<file path="src/rtl/riscv_pkg.sv">
// Shared constants and types for the RISC-V front end.
package riscv_pkg;

    localparam logic [31:0] RV_NOP           = 32'h0000_0013;
    localparam logic [31:0] RESET_PC_DEFAULT = 32'h0040_0000;

    typedef enum logic [1:0] {
        StReq,
        StWait,
        StHold
    } fetch_state_e;

endpackage

</file>
<file path="src/rtl/fetch_queue.sv">
// Synchronous FIFO with flush; head is presented combinationally on rdata.
module fetch_queue #(
    parameter int unsigned WIDTH = 64,
    parameter int unsigned DEPTH = 2
) (
    input  logic                     clk,
    input  logic                     rst,
    input  logic                     flush,
    input  logic                     push,
    input  logic [WIDTH-1:0]         wdata,
    input  logic                     pop,
    output logic [WIDTH-1:0]         rdata,
    output logic [$clog2(DEPTH):0]   count,
    output logic                     empty
);

    localparam int unsigned AW = $clog2(DEPTH);

    logic [WIDTH-1:0] mem [DEPTH];
    logic [AW-1:0]    rd_ptr;
    logic [AW-1:0]    wr_ptr;

    always_ff @(posedge clk) begin
        if (rst || flush) begin
            rd_ptr <= '0;
            wr_ptr <= '0;
            count  <= '0;
        end else begin
            if (push) begin
                wr_ptr <= wr_ptr + AW'(1);
            end
            if (pop) begin
                rd_ptr <= rd_ptr + AW'(1);
            end
            if (push && !pop) begin
                count <= count + (AW + 1)'(1);
            end else if (pop && !push) begin
                count <= count - (AW + 1)'(1);
            end
        end
    end

    always_ff @(posedge clk) begin
        if (push && !flush && !rst) begin
            mem[wr_ptr] <= wdata;
        end
    end

    always_comb begin
        rdata = mem[rd_ptr];
        empty = (count == '0);
    end

endmodule

</file>
<file path="src/rtl/riscv_fetch_unit.sv">
// IF stage: owns the PC, drives the imem req/gnt/rvalid handshake and feeds IF/ID from a queue.
module riscv_fetch_unit
    import riscv_pkg::*;
#(
    parameter int unsigned         XLEN     = 32,
    parameter logic [XLEN-1:0]     RESET_PC = XLEN'(RESET_PC_DEFAULT),
    parameter int unsigned         QDEPTH   = 2
) (
    input  logic            i_clk,
    input  logic            i_rst,
    output logic            o_imem_req,
    output logic [XLEN-1:0] o_imem_addr,
    input  logic            i_imem_gnt,
    input  logic            i_imem_rvalid,
    input  logic [31:0]     i_imem_rdata,
    input  logic            i_redirect,
    input  logic [XLEN-1:0] i_redirect_pc,
    input  logic            i_stall,
    output logic            o_if_valid,
    output logic [31:0]     o_if_instr,
    output logic [XLEN-1:0] o_if_pc,
    output logic [XLEN-1:0] o_if_pc4
);

    localparam int unsigned CW = $clog2(QDEPTH) + 1;

    fetch_state_e     state;
    logic [XLEN-1:0]  pc;
    logic [XLEN-1:0]  req_pc;
    logic             discard;

    logic [XLEN+31:0] q_wdata;
    logic [XLEN+31:0] q_rdata;
    logic [CW-1:0]    q_count;
    logic             q_empty;
    logic             push;
    logic             pop;
    logic             resp;
    logic             granted;
    logic [CW-1:0]    count_after;
    logic             space_after;

    fetch_queue #(
        .WIDTH (XLEN + 32),
        .DEPTH (QDEPTH)
    ) u_queue (
        .clk   (i_clk),
        .rst   (i_rst),
        .flush (i_redirect),
        .push  (push),
        .wdata (q_wdata),
        .pop   (pop),
        .rdata (q_rdata),
        .count (q_count),
        .empty (q_empty)
    );

    always_comb begin
        o_if_valid  = !q_empty;
        pop         = o_if_valid && !i_stall;
        resp        = (state == StWait) && i_imem_rvalid;
        push        = resp && !discard && !i_redirect;
        // Occupancy once this cycle's pop and push have landed.
        count_after = q_count - CW'(pop) + CW'(push);
        space_after = count_after < CW'(QDEPTH);
        o_imem_req  = (state == StReq) || (resp && space_after && !i_redirect);
        o_imem_addr = pc;
        granted     = o_imem_req && i_imem_gnt;
        q_wdata     = {req_pc, i_imem_rdata};
        o_if_instr  = o_if_valid ? q_rdata[31:0] : RV_NOP;
        o_if_pc     = q_rdata[XLEN+31:32];
        o_if_pc4    = o_if_pc + XLEN'(4);
    end

    always_ff @(posedge i_clk) begin
        if (i_rst) begin
            state   <= StReq;
            pc      <= RESET_PC;
            req_pc  <= RESET_PC;
            discard <= 1'b0;
        end else if (i_redirect) begin
            pc <= {i_redirect_pc[XLEN-1:2], 2'b00};
            // A request still in flight must have its response thrown away.
            if ((state == StWait && !i_imem_rvalid) || granted) begin
                discard <= 1'b1;
                state   <= StWait;
            end else begin
                discard <= 1'b0;
                state   <= StReq;
            end
        end else begin
            if (granted) begin
                req_pc <= pc;
                pc     <= pc + XLEN'(4);
            end
            unique case (state)
                StReq: begin
                    if (granted) begin
                        state <= StWait;
                    end
                end
                StWait: begin
                    if (i_imem_rvalid) begin
                        discard <= 1'b0;
                        if (granted) begin
                            state <= StWait;
                        end else if (space_after) begin
                            state <= StReq;
                        end else begin
                            state <= StHold;
                        end
                    end
                end
                StHold: begin
                    if (pop) begin
                        state <= StReq;
                    end
                end
                default: state <= StReq;
            endcase
        end
    end

endmodule

</file>
<file path="config.mk">
export PLATFORM = asap7
export DESIGN_NAME = riscv_fetch_unit
export DESIGN_NICKNAME = d
export VERILOG_FILES = /design/src/rtl/riscv_pkg.sv /design/src/rtl/fetch_queue.sv /design/src/rtl/riscv_fetch_unit.sv
export SDC_FILE = /design/constraint.sdc
export NUM_CORES = 1
export LEC_CHECK = 0
export ABC_AREA = 1
export BUFFER_PORTS_ARGS = -buffer_cell BUFx4_ASAP7_75t_R
export CORE_UTILIZATION = 40
export CORNER = WC
export CTS_CLUSTER_DIAMETER = 40
export DETAILED_ROUTE_END_ITERATION = 8
export GPL_ROUTABILITY_DRIVEN = 0
export SLEW_MARGIN = 20
export SYNTH_ARGS = -nofsm -noshare
export SYNTH_HDL_FRONTEND = slang
export SYNTH_SLANG_ARGS = --single-unit
</file>
<file path="constraint.sdc">
# times in ps, capacitances in fF
create_clock -name i_clk -period 510 [get_ports i_clk]
set_clock_uncertainty 15 [all_clocks]
set_input_delay 51 -clock i_clk [delete_from_list [all_inputs] [get_ports i_clk]]
set_output_delay 51 -clock i_clk [all_outputs]
set_load 0.5 [all_outputs]
</file>
==> results of run 1 <==
[cells in the mapped netlist (4+ instances only)]
master | number | share of area, %
BUFx2 | 61 | 2.9
NOR2x1 | 161 | 9.3
NAND2x1 | 114 | 6.6
AND2x2 | 78 | 4.5
NAND2x2 | 5 | 0.48
OR3x1 | 4 | 0.23
AOI21x1 | 91 | 7.0
AND3x1 | 19 | 1.1
OA21x2 | 57 | 3.8
AO21x1 | 143 | 8.2
BUFx3 | 17 | 0.98
NOR3x1 | 8 | 0.84
INVx1 | 136 | 3.9
NOR2x2 | 4 | 0.38
OAI21x1 | 66 | 5.1
XOR2x2 | 32 | 3.4
NAND3x1 | 17 | 1.8
DFFHQNx1 | 192 | 37
[tightest hold or removal path: stages]
cell,delay [ps]
BUFx2,19
BUFx4,40
NOR2x1,30
AND3x1,31
[per-layer routing]
layer / vias to the layer above / track usage (%) / part of all wire [%]
M5: 0 / 2.12 / 3.0
M7: - / 0 / 0
M6: 0 / 0 / 0
M3: 427 / 16.2 / 46
M2: 6115 / 21.5 / 45
M4: 116 / 2.64 / 6.3
M1: 4792 / - / -
[metrics by stage]
step	instances	setup slack (ps)	setup TNS (ps)	hold WS [ps]
final	1841	-186	-8415	8.10
after global placement	1600	-55.6	-1197	80.3
after floorplan	1235	-15.7	-51.1	48.7
after detailed placement	1600	-66.7	-1275	81.0
after global routing	1841	-217	-11554	0.482
after CTS	1766	-196	-8197	0.368
[registers in the layout, summed over array words and instances, names as in the netlist, named ones only]
register,cells
discard,1
o_imem_addr,30
req_pc,30
state,2
u_queue.count,2
u_queue.mem,124
u_queue.rd_ptr,1
u_queue.wr_ptr,1
[worst max-delay path by stage]
stage | startpoint | to
2_1_floorplan | flip-flop | o_if_pc4[30]
3_3_place_gp | flip-flop | o_if_pc4[21]
3_5_place_dp | flip-flop | o_if_pc4[11]
4_1_cts | flip-flop | o_if_pc4[12]
5_1_grt | flip-flop | o_if_pc4[30]
6_report | flip-flop | o_if_pc4[30]
[power by group through the flow]
stage	sequential (uW)	combinational [uW]	clock (uW)
3_3_place_gp	449	231	0
4_1_cts	437	257	279
6_report	437	281	274
5_1_grt	439	296	290
3_5_place_dp	449	232	0
2_1_floorplan	447	149	0
[cell type report]
type | instances | area (um2) | area share (%)
Multi-Input combinational cell | 814 | 85.4 | 40.5
Sequential cell | 192 | 56.0 | 26.6
Timing Repair Buffer | 517 | 53.1 | 25.2
Inverter | 138 | 6.33 | 3.01
Tap cell | 142 | 4.14 | 1.97
Clock buffer | 21 | 3.92 | 1.86
Clock inverter | 11 | 1.39 | 0.658
Tie cell | 6 | 0.262 | 0.125
[cell families (layout without fill, tap and decap cells)]
kind of cell,count (synthesis),after routing,share of synthesized area [%]
AND/OR/NAND/NOR,419,419,26.4
AO/OA/AOI/OAI,358,358,24.2
buffers and inverters,223,687,8.68
flip-flops,192,192,36.8
XOR/XNOR,37,37,3.92
other,1,6,0.0288
[what timing repair did]
item | 4_1_cts | 5_1_grt
pin swaps | 28 | 40
cloned | 1 | 11
setup endpoints to repair | 87 | 167
hold endpoints to repair | 95 | 43
hold buffers | 120 | 40
setup buffers | 16 | 31
gates resized for setup | 122 | 171
==> metrics, run 1 <==
final hold vios=0; final routed DRC violation total=0; IR Drop Worst-Case VDD=0.00237 V; worst-path fanout max=6; critical path data arrival time=630 ps; width of the die=21.5 um; number of pins exceeding their max-slew limit in the final report=0; Max-Slew Margin vs Limit=25.5%; R2R Path End=o_imem_addr[12]$_SDFFE_PP0P_; critical path buffer and inverter count=2; largest net degree at the start of global routing=65; detailed-routed wire length on M3=1580 um; most frequent cell on the critical path=NOR2x2; drt first-iter violations=175; wl on M2=1540 um; clock input transition at the sequential cells of the worst setup and hold paths=30 ps; number of synthesized register bits=192; net count of the finished layout=1756; switch share=27.5%; most common library cell in the layout ignoring fill and taps=BUFx2; sequential cell area fraction in the yosys report=36.8%; count of final setup violators=138; Design Power=993 uW; Port Buffers=191; number of sinks handled by clock tree synthesis=192; post-placement cell area=179 um2; die outline height=21.5 um; GRT Total Usage=8.69%; CTS tree=built; I/O pin count=200; count of cell instances traversed by the critical path=10; Hold Crit Start=i_redirect; floorplan core area=373 um2; violations in the final reports=setup timing; worst hold path cell count=4; critical path's largest stage delay=128 ps; via density per instance=6.22; number of H-tree branching levels=4; DR pass1 iterations=3; worst skew pair latency=130 ps; NetSw=273 uW; sort of element at the end of the critical path=primary output; number of max-cap violations=0; average wire length per cell after detail routing=1.87 um; logic gate share of total power=28.3%; Remaining Overflow, GRT=0; wire length of the first global-routing pass=5190 um; shortest clock period the worst path allows after layout=696 ps; total via count in the routed design=11500; Finished Cell Area=211 um2; slowest cell on the critical path=DFFHQNx3; power per unit of standard cell area=4720 nW/um2; post-synthesis area per instance=0.124 um2; Post-Route Utilization=56.5%; wire length on M4=217 um; post-layout worst setup margin=-186 ps; ant diodes=0; critical setup path kind=reg -> out; post-route antenna net violation count=0; cells after synthesis=1230; most used cells in the layout excluding fill and tap cells=222 x BUFx2, 191 x DFFHQNx1, 159 x NOR2x1; cts bufs inserted=17; static leakage power=3.22 uW; dominant delay contributor by cell family on the critical path=simple AND/OR/NAND/NOR gates; Synth cell types=30; Main synth FF type=DFFHQNx1; run status=finished with violations; internal power=717 uW; Hold/Removal Path Class=in -> reg; number of synthesis warnings=1; Worst-Margin Slew=238 ps; count of fill cells added during filler insertion=1962; fmax=1440 MHz; clk root buf=BUFx4; Worst Hold End=u_queue.count[1]$_SDFFE_PP0P_; DP HPWL=2370 um; CP cell instances=BUFx6f -> OAI21x1 -> NOR2x2 -> NAND2x2 -> NOR3x2 -> NAND3x2 -> NOR2x2 -> AND2x4 -> XOR2x1 -> BUFx4f; cell area after synthesis=152 um2; endpoint required time on the critical path=444 ps; Register-to-Register Setup Slack=-17 ps; floorplan row count=71; launch instance of the worst register-to-register path=u_queue.count[0]$_SDFFE_PP0P_; buffer levels on the longest clock path=2; proportion of layout cells with a drive suffix above 1=46.6%; number of global-route vias before repair=10500; R2R cell count=13; share of the cycle needed by the critical path after routing=136%; share of total power in sequential cells=44.0%; unrepaired setup endpoints after global routing=yes; Layout area overhead=38.5%; Initial Utilization=40.8%; floorplan die area=462 um2; share of total power in the clock network=27.6%; type of origin of the critical path=flip-flop; post-detailed-routing wire length=3440 um; async set-reset flop share out of synthesis=0%
Power figures use the tool's default switching activity.
==> inputs of run 2 (changes only) <==
CORE_UTILIZATION = 45   (was 40)
PLACE_DENSITY = 0.7   (was default)
SYNTH_HIERARCHICAL = 1   (was default)
SYNTH_MINIMUM_KEEP_SIZE = 0   (was default)
==> run 2 against run 1 <==
Compared with the run above:
- the flow still finishes with violations (setup timing)
- routed wire length is 5.2% lower
- die area is 5.1% lower
- final area is 2.2% higher
- cell count is 1.1% higher
- critical endpoint is now o_if_pc4[29]
==> metrics, run 2 <==
number of synthesis warnings=33 (+32); Register-to-Register Setup Slack=-22 ps (-6 ps); clk root buf=BUFx4; Final Non-Filler Cells=1861 (+1.1%); launch instance of the worst register-to-register path=u_queue/count[0]$_SDFFE_PP0P_; detailed-routed wire length on M3=1550 um (-1.9%); Layout area overhead=33.2%; post-layout worst setup margin=-213 ps (-27.5 ps); DP HPWL=2420 um (+1.9%); worst-path fanout max=9 (+3); register name with the most flops=u_queue/mem; floorplan die area=439 um2 (-5.1%); most used cells in the layout excluding fill and tap cells=204 x BUFx2, 195 x DFFHQNx1, 181 x OAI21x1; floorplan core area=352 um2 (-5.5%); sequential cell area fraction in the yosys report=35.4% (-1.4 points); cell area after synthesis=161 um2 (+6.2%); die outline height=20.9 um (-2.6%); number of max-cap violations=0 (unchanged); final hold vios=0 (unchanged); Max-Slew Margin vs Limit=37.2% (+12 points); post-detailed-routing wire length=3260 um (-5.2%); fmax=1380 MHz (-3.8%); count of final setup violators=144 (+4.3%); final routed DRC violation total=0 (unchanged); dominant delay contributor by cell family on the critical path=simple AND/OR/NAND/NOR gates; I/O pin count=200 (unchanged); most frequent cell after synthesis=DFFHQNx1; power per unit of standard cell area=5370 nW/um2 (+14%); number of pins exceeding their max-slew limit in the final report=0 (unchanged); Worst-Margin Slew=201 ps (-37.4 ps); number of flip-flops under the largest register name=128 (+3.2%); total via count in the routed design=11500 (+0.28%); unrepaired setup endpoints after global routing=yes; critical setup path kind=reg -> out; IR Drop Worst-Case VDD=0.00237 V (-0.29%); wl on M2=1370 um (-11%); share of the cycle needed by the critical path after routing=142% (+5.4 points); number of global-route vias before repair=10700 (+1.5%); static leakage power=2.97 uW (-7.8%); critical path data arrival time=657 ps (+28 ps); summed negative setup slack over all endpoints=-8846 ps (-431 ps); Remaining Overflow, GRT=0 (unchanged); via density per instance=6.17 (-0.80%); floorplan row count=69 (-2.8%); proportion of layout cells with a drive suffix above 1=42.1% (-4.5 points); largest net degree at the start of global routing=46 (-29%); number of sinks handled by clock tree synthesis=196 (+2.1%); Port Buffers=195 (+2.1%); average wire length per cell after detail routing=1.75 um (-6.2%); wire length on M4=255 um (+18%); wire length of the first global-routing pass=5190 um (about the same); sort of element at the end of the critical path=primary output; dpl ws=-95.5 ps (-28.8 ps); violations in the final reports=setup timing; slowest cell on the critical path=DFFHQNx3; buffer levels on the longest clock path=2 (unchanged); shortest clock period the worst path allows after layout=723 ps (+27.5 ps); Yosys top cell area share=35.4% (-1.4 points); cell type with the highest aggregate area in the netlist=DFFHQNx1; worst hold path cell count=5 (+1); width of the die=20.9 um (-2.6%); run status=finished with violations; net count of the finished layout=1780 (+1.4%); number of H-tree branching levels=4 (unchanged); post-synthesis area per instance=0.126 um2 (+1.7%); cell total after placement=1676 (+4.8%); commonest cells in the netlist=196 x DFFHQNx1, 181 x OAI21x1, 167 x NAND2x1, 166 x INVx1, 100 x NOR2x1; clock input transition at the sequential cells of the worst setup and hold paths=29 ps (about the same); Hold/Removal Path Class=in -> reg; Worst Hold End=o_imem_addr[29]$_SDFFE_PP0P_; Main synth FF type=DFFHQNx1; R2R cell count=12 (-1); async set-reset flop share out of synthesis=0% (unchanged); total area of sequential cells=57.2 um2 (+2.1%); CTS tree=built; DR pass1 iterations=3 (unchanged); number of synthesized register bits=196 (+2.1%); ant diodes=0 (unchanged); most common library cell in the layout ignoring fill and taps=BUFx2; GRT Total Usage=9.05% (+0.36 points); Initial Utilization=45.9% (+5.0 points); count of fill cells added during filler insertion=1790 (-8.8%); cts bufs inserted=17 (unchanged); type of origin of the critical path=flip-flop; drt first-iter violations=141 (-19%); worst skew pair latency=129 ps (about the same); most frequent cell on the critical path=AND3x4; post-route antenna net violation count=0 (unchanged); combined area of the multi-input logic cells=90.5 um2 (+6.1%); critical path buffer and inverter count=3 (+1); worst slack on hold paths=6.85 ps (-1.24 ps); critical path's largest stage delay=120 ps (-8 ps); Synth cell types=32 (+6.7%); cells taking the most area after synthesis=DFFHQNx1 35%, OAI21x1 13%, NAND2x1 9.0%; R2R Path End=o_imem_addr[10]$_SDFFE_PP0P_; Hold Crit Start=i_redirect_pc[29]; CP cell instances=BUFx12f -> NOR2x2 -> AO21x2 -> AND2x4 -> AND3x4 -> AND3x4 -> NAND2x2 -> INVx2 -> NAND2x1 -> OR3x1 -> NOR2x1 -> XOR2x2 -> BUFx6f; cells after synthesis=1284 (+4.4%); endpoint required time on the critical path=444 ps (about the same)
-- run 2: cell count changes after synthesis, sizes merged, moves of 10 or more --
cell,delta
OAI21,+115
OA21,-51
NOR2,-61
NAND3,-10
AO21,-61
INV,+31
NAND2,+75
-- run 2: what timing repair did --
item	4_1_cts	5_1_grt
endpoints found under the hold margin	99	15
gates resized for setup	132	51
pin swaps	49	19
hold buffers	106	13
cloned	8	5
setup endpoints to repair	96	155
setup buffers	14	8
-- run 2: worst max-delay path by stage --
stage / startpoint / to / depth (start not counted)
floorplan: flip-flop / o_if_pc4[28] / 13
global placement: flip-flop / o_if_pc4[30] / 11
detailed placement: flip-flop / o_if_pc4[30] / 11
CTS: flip-flop / o_if_pc4[26] / 11
global route: flip-flop / o_if_pc4[29] / 11
finish: flip-flop / o_if_pc4[29] / 13
-- run 2: through the flow --
step / utilization [%] / total power, uW / cell area, um2
after global placement: 53.7 / 799 / 189
after CTS: 59.9 / 1150 / 211
after detailed placement: 53.7 / 802 / 189
after global routing: 61.1 / 1190 / 215
final: 61.1 / 1150 / 215
after floorplan: - / 658 / 163
-- run 2: kinds of logic after synthesis --
family	after synthesis	share of synthesized area, %
simple gates	437	25.6
compound gates	360	24.6
buf+inv	246	9.98
flops	196	35.4
xor+xnor	44	4.37
other cells	1	0.0271
-- run 2: area by class of cell --
class                   instances  share of cell area (%)
flip-flops and latches        196                    26.6
inverters                     169                    3.53
multi-input cells             842                    42.1
clock buffers                  21                    2.23
clock inverters                11                    1.61
well taps                     138                    1.87
repair buffers                478                    22.0
tie cells                       6                   0.122
-- run 2: where the power goes --
part / internal, uW / total, uW / switching, uW
Sequential: 430 / 462 / 31.0
Combinational: 220 / 365 / 143
Clock: 174 / 328 / 154
Total: 824 / 1150 / 328
-- run 2: worst register-to-register path, stage delays in order, from the launching register on --
cell and delay, ps:
DFFHQNx1 99, AND2x4 45, OR3x1 49, NOR2x1 26
OAI21x1 19, NAND2x1 30, OAI21x1 24, BUFx3 32
AOI21x1 40, BUFx6f 55, BUFx12f 32, AOI21x1 21
AOI21x1 20
-- run 2: metal layers --
metal	track usage, %	share of wire (%)	up-vias
M1	-	-	4893
M2	21.8	42	6056
M3	17.4	48	443
M4	2.67	7.8	90
M5	2.31	2.7	0
M6	0	0	0
M7	0	0	-
==> inputs of run 3 (changes only) <==
CTS_BUF_LIST = BUFx8_ASAP7_75t_R   (was default)
==> run 3 against run 2 <==
Compared with the run above:
- the run still ends with setup timing unresolved
- die area unchanged
- sequential share of layout area increased by 0.85 points
- global-route usage decreased by 0.32 points
- setup slack improved by 27 ps
- sequential power about the same
- core utilization decreased by 1.9 points
- register-to-register slack improved by 7 ps
- first-iteration DRC count increased by 11%
- critical path depth unchanged
- count of clock-buffer cells in the layout decreased by 3
- final area decreased by 3.1%
- maximum frequency increased by 3.9%
- critical path type unchanged
- largest cell class unchanged
==> metrics, run 3 (synthesized netlist as in run 2, its figures left out) <==
ant diodes=0 (unchanged); IR Drop Worst-Case VDD=0.00209 V (-12%); Register-to-Register Setup Slack=-15 ps (+7 ps); Post-Route Utilization=59.2% (-1.9 points); run status=finished with violations; Remaining Overflow, GRT=0 (unchanged); Worst Hold End=o_imem_addr[2]$_SDFFE_PP0P_; Initial Utilization=45.9% (unchanged); Max-Slew Margin vs Limit=33.4% (-3.8 points); critical path data arrival time=630 ps (-27 ps); worst hold path cell count=4 (-1); number of flip-flops under the largest register name=128 (unchanged); clock input transition at the sequential cells of the worst setup and hold paths=33 ps (+5 ps); count of final setup violators=107 (-26%); floorplan core area=352 um2 (unchanged); post-detailed-routing wire length=3200 um (-1.9%); critical path buffer and inverter count=3 (unchanged); wire length of the first global-routing pass=4990 um (-3.8%); Hold/Removal Path Class=in -> reg; Design Power=1080 uW (-6.1%); most used cells in the layout excluding fill and tap cells=195 x DFFHQNx1, 181 x OAI21x1, 162 x INVx1; via density per instance=6.24 (+1.2%); drt first-iter violations=157 (+11%); register name with the most flops=u_queue/mem; DR pass1 iterations=3 (unchanged); post-placement cell area=189 um2 (unchanged); DP HPWL=2420 um (unchanged); critical setup path kind=reg -> out; shortest clock period the worst path allows after layout=696 ps (-27.2 ps); proportion of layout cells with a drive suffix above 1=39.1% (-3.0 points); number of max-cap violations=0 (unchanged); clk root buf=BUFx8; number of H-tree branching levels=4 (unchanged); top layer used by detailed routing=M5; width of the die=20.9 um (unchanged); post-route antenna net violation count=0 (unchanged); unrepaired setup endpoints after global routing=yes; dpl ws=-95.5 ps (unchanged); fmax=1440 MHz (+3.9%); largest net degree at the start of global routing=46 (unchanged); sort of element at the end of the critical path=primary output; floorplan die area=439 um2 (unchanged); type of origin of the critical path=flip-flop; worst-path fanout max=9 (unchanged); Port Buffers=195 (unchanged); launch instance of the worst register-to-register path=u_queue/count[0]$_SDFFE_PP0P_; R2R cell count=12 (unchanged); CP cell instances=BUFx12f -> NOR2x2 -> AO21x2 -> AND2x4 -> AND3x4 -> AND3x4 -> NAND2x2 -> INVx2 -> NAND2x1 -> OR3x1 -> NOR2x1 -> XOR2x2 -> BUFx6f; count of fill cells added during filler insertion=1817 (+1.5%); Layout area overhead=29.1%; R2R Path End=o_imem_addr[6]$_SDFFE_PP0P_; buffer levels on the longest clock path=2 (unchanged); average wire length per cell after detail routing=1.80 um (+2.6%); number of pins exceeding their max-slew limit in the final report=0 (unchanged); number of global-route vias before repair=10300 (-3.7%); power per unit of standard cell area=5200 nW/um2 (-3.2%); Finished Cell Area=208 um2 (-3.1%); most frequent cell on the critical path=AND3x4; static leakage power=2.88 uW (-3.2%); wire length on M4=257 um (+0.78%); post-layout worst setup margin=-186 ps (+27.2 ps); Worst-Margin Slew=213 ps (+12.2 ps); floorplan row count=69 (unchanged); detailed-routed wire length on M3=1490 um (-3.9%); endpoint required time on the critical path=444 ps (about the same); total via count in the routed design=11100 (-3.2%); share of the cycle needed by the critical path after routing=136% (-5.3 points); final routed DRC violation total=0 (unchanged); CTS tree=built; GRT Total Usage=8.72% (-0.32 points); wl on M2=1360 um (-0.44%); die outline height=20.9 um (unchanged); slowest cell on the critical path=DFFHQNx3; final hold vios=0 (unchanged); worst skew pair latency=97 ps (-32 ps); critical path's largest stage delay=121 ps (about the same); cts bufs inserted=17 (unchanged); net count of the finished layout=1698 (-4.6%); dominant delay contributor by cell family on the critical path=simple AND/OR/NAND/NOR gates; I/O pin count=200 (unchanged); most common library cell in the layout ignoring fill and taps=DFFHQNx1; number of sinks handled by clock tree synthesis=196 (unchanged); violations in the final reports=setup timing; Hold Crit Start=i_redirect_pc[2]
-- run 3: cell count changes in the layout (fill, tap and decap cells not counted), moves of 8 or more --
cell,change
BUFx10,-16
BUFx2,-89
BUFx6f,+8
BUFx8,+18
-- run 3: where the power goes --
part / internal, uW / switching (uW) / total (uW)
Combinational: 217 / 141 / 360
Sequential: 430 / 30.9 / 461
Clock: 113 / 150 / 263
-- run 3: per-stage QoR --
stage,hold slack [ps],setup TNS [ps],std cells
after floorplan,46.7,-573,1289
after global placement,60.8,-2113,1676
after detailed placement,61.5,-2300,1676
after CTS,0.439,-5337,1760
after global routing,0.0260,-7528,1779
final,4.17,-5374,1779
-- run 3: what timing repair did --
action | in CTS | in global routing
setup buffers | 14 | 9
resized for setup | 121 | 81
setup endpoints to repair | 85 | 147
hold buffers | 34 | 0
gates cloned | 4 | 11
pin swaps | 44 | 13
endpoints found under the hold margin | 77 | 0
-- run 3: worst min-delay path, delay by kind of cell --
family / cells / cell delay (ps)
AO/OA/AOI/OAI: 2 / 26
buffers and inverters: 1 / 33
AND/OR/NAND/NOR: 1 / 29
-- run 3: worst max path at each step --
stage,startpoint,endpoint,slack (ps),cells after the start
3_5_place_dp,flip-flop,o_if_pc4[30],-95,11
2_1_floorplan,flip-flop,o_if_pc4[28],-62,13
3_3_place_gp,flip-flop,o_if_pc4[30],-90,11
5_1_grt,flip-flop,o_if_pc4[29],-206,12
4_1_cts,flip-flop,o_if_pc4[26],-187,11
6_report,flip-flop,o_if_pc4[29],-186,13
-- run 3: metal layers --
layer  vias up  global-route usage (%)
M5           0                    2.29
M6           0                       0
M2        5847                    21.4
M3         445                    16.3
M4          88                    2.80
M1        4729                       -
M7           -                       0
-- run 3: final cells by class --
type | instances | area [um2] | area share (%)
Multi-Input combinational cell | 843 | 90.6 | 43.5
Sequential cell | 196 | 57.2 | 27.4
Timing Repair Buffer | 395 | 41.8 | 20.1
Inverter | 169 | 7.64 | 3.67
Tap cell | 138 | 4.02 | 1.93
Clock inverter | 14 | 3.72 | 1.78
Clock buffer | 18 | 3.15 | 1.51
Tie cell | 6 | 0.262 | 0.126
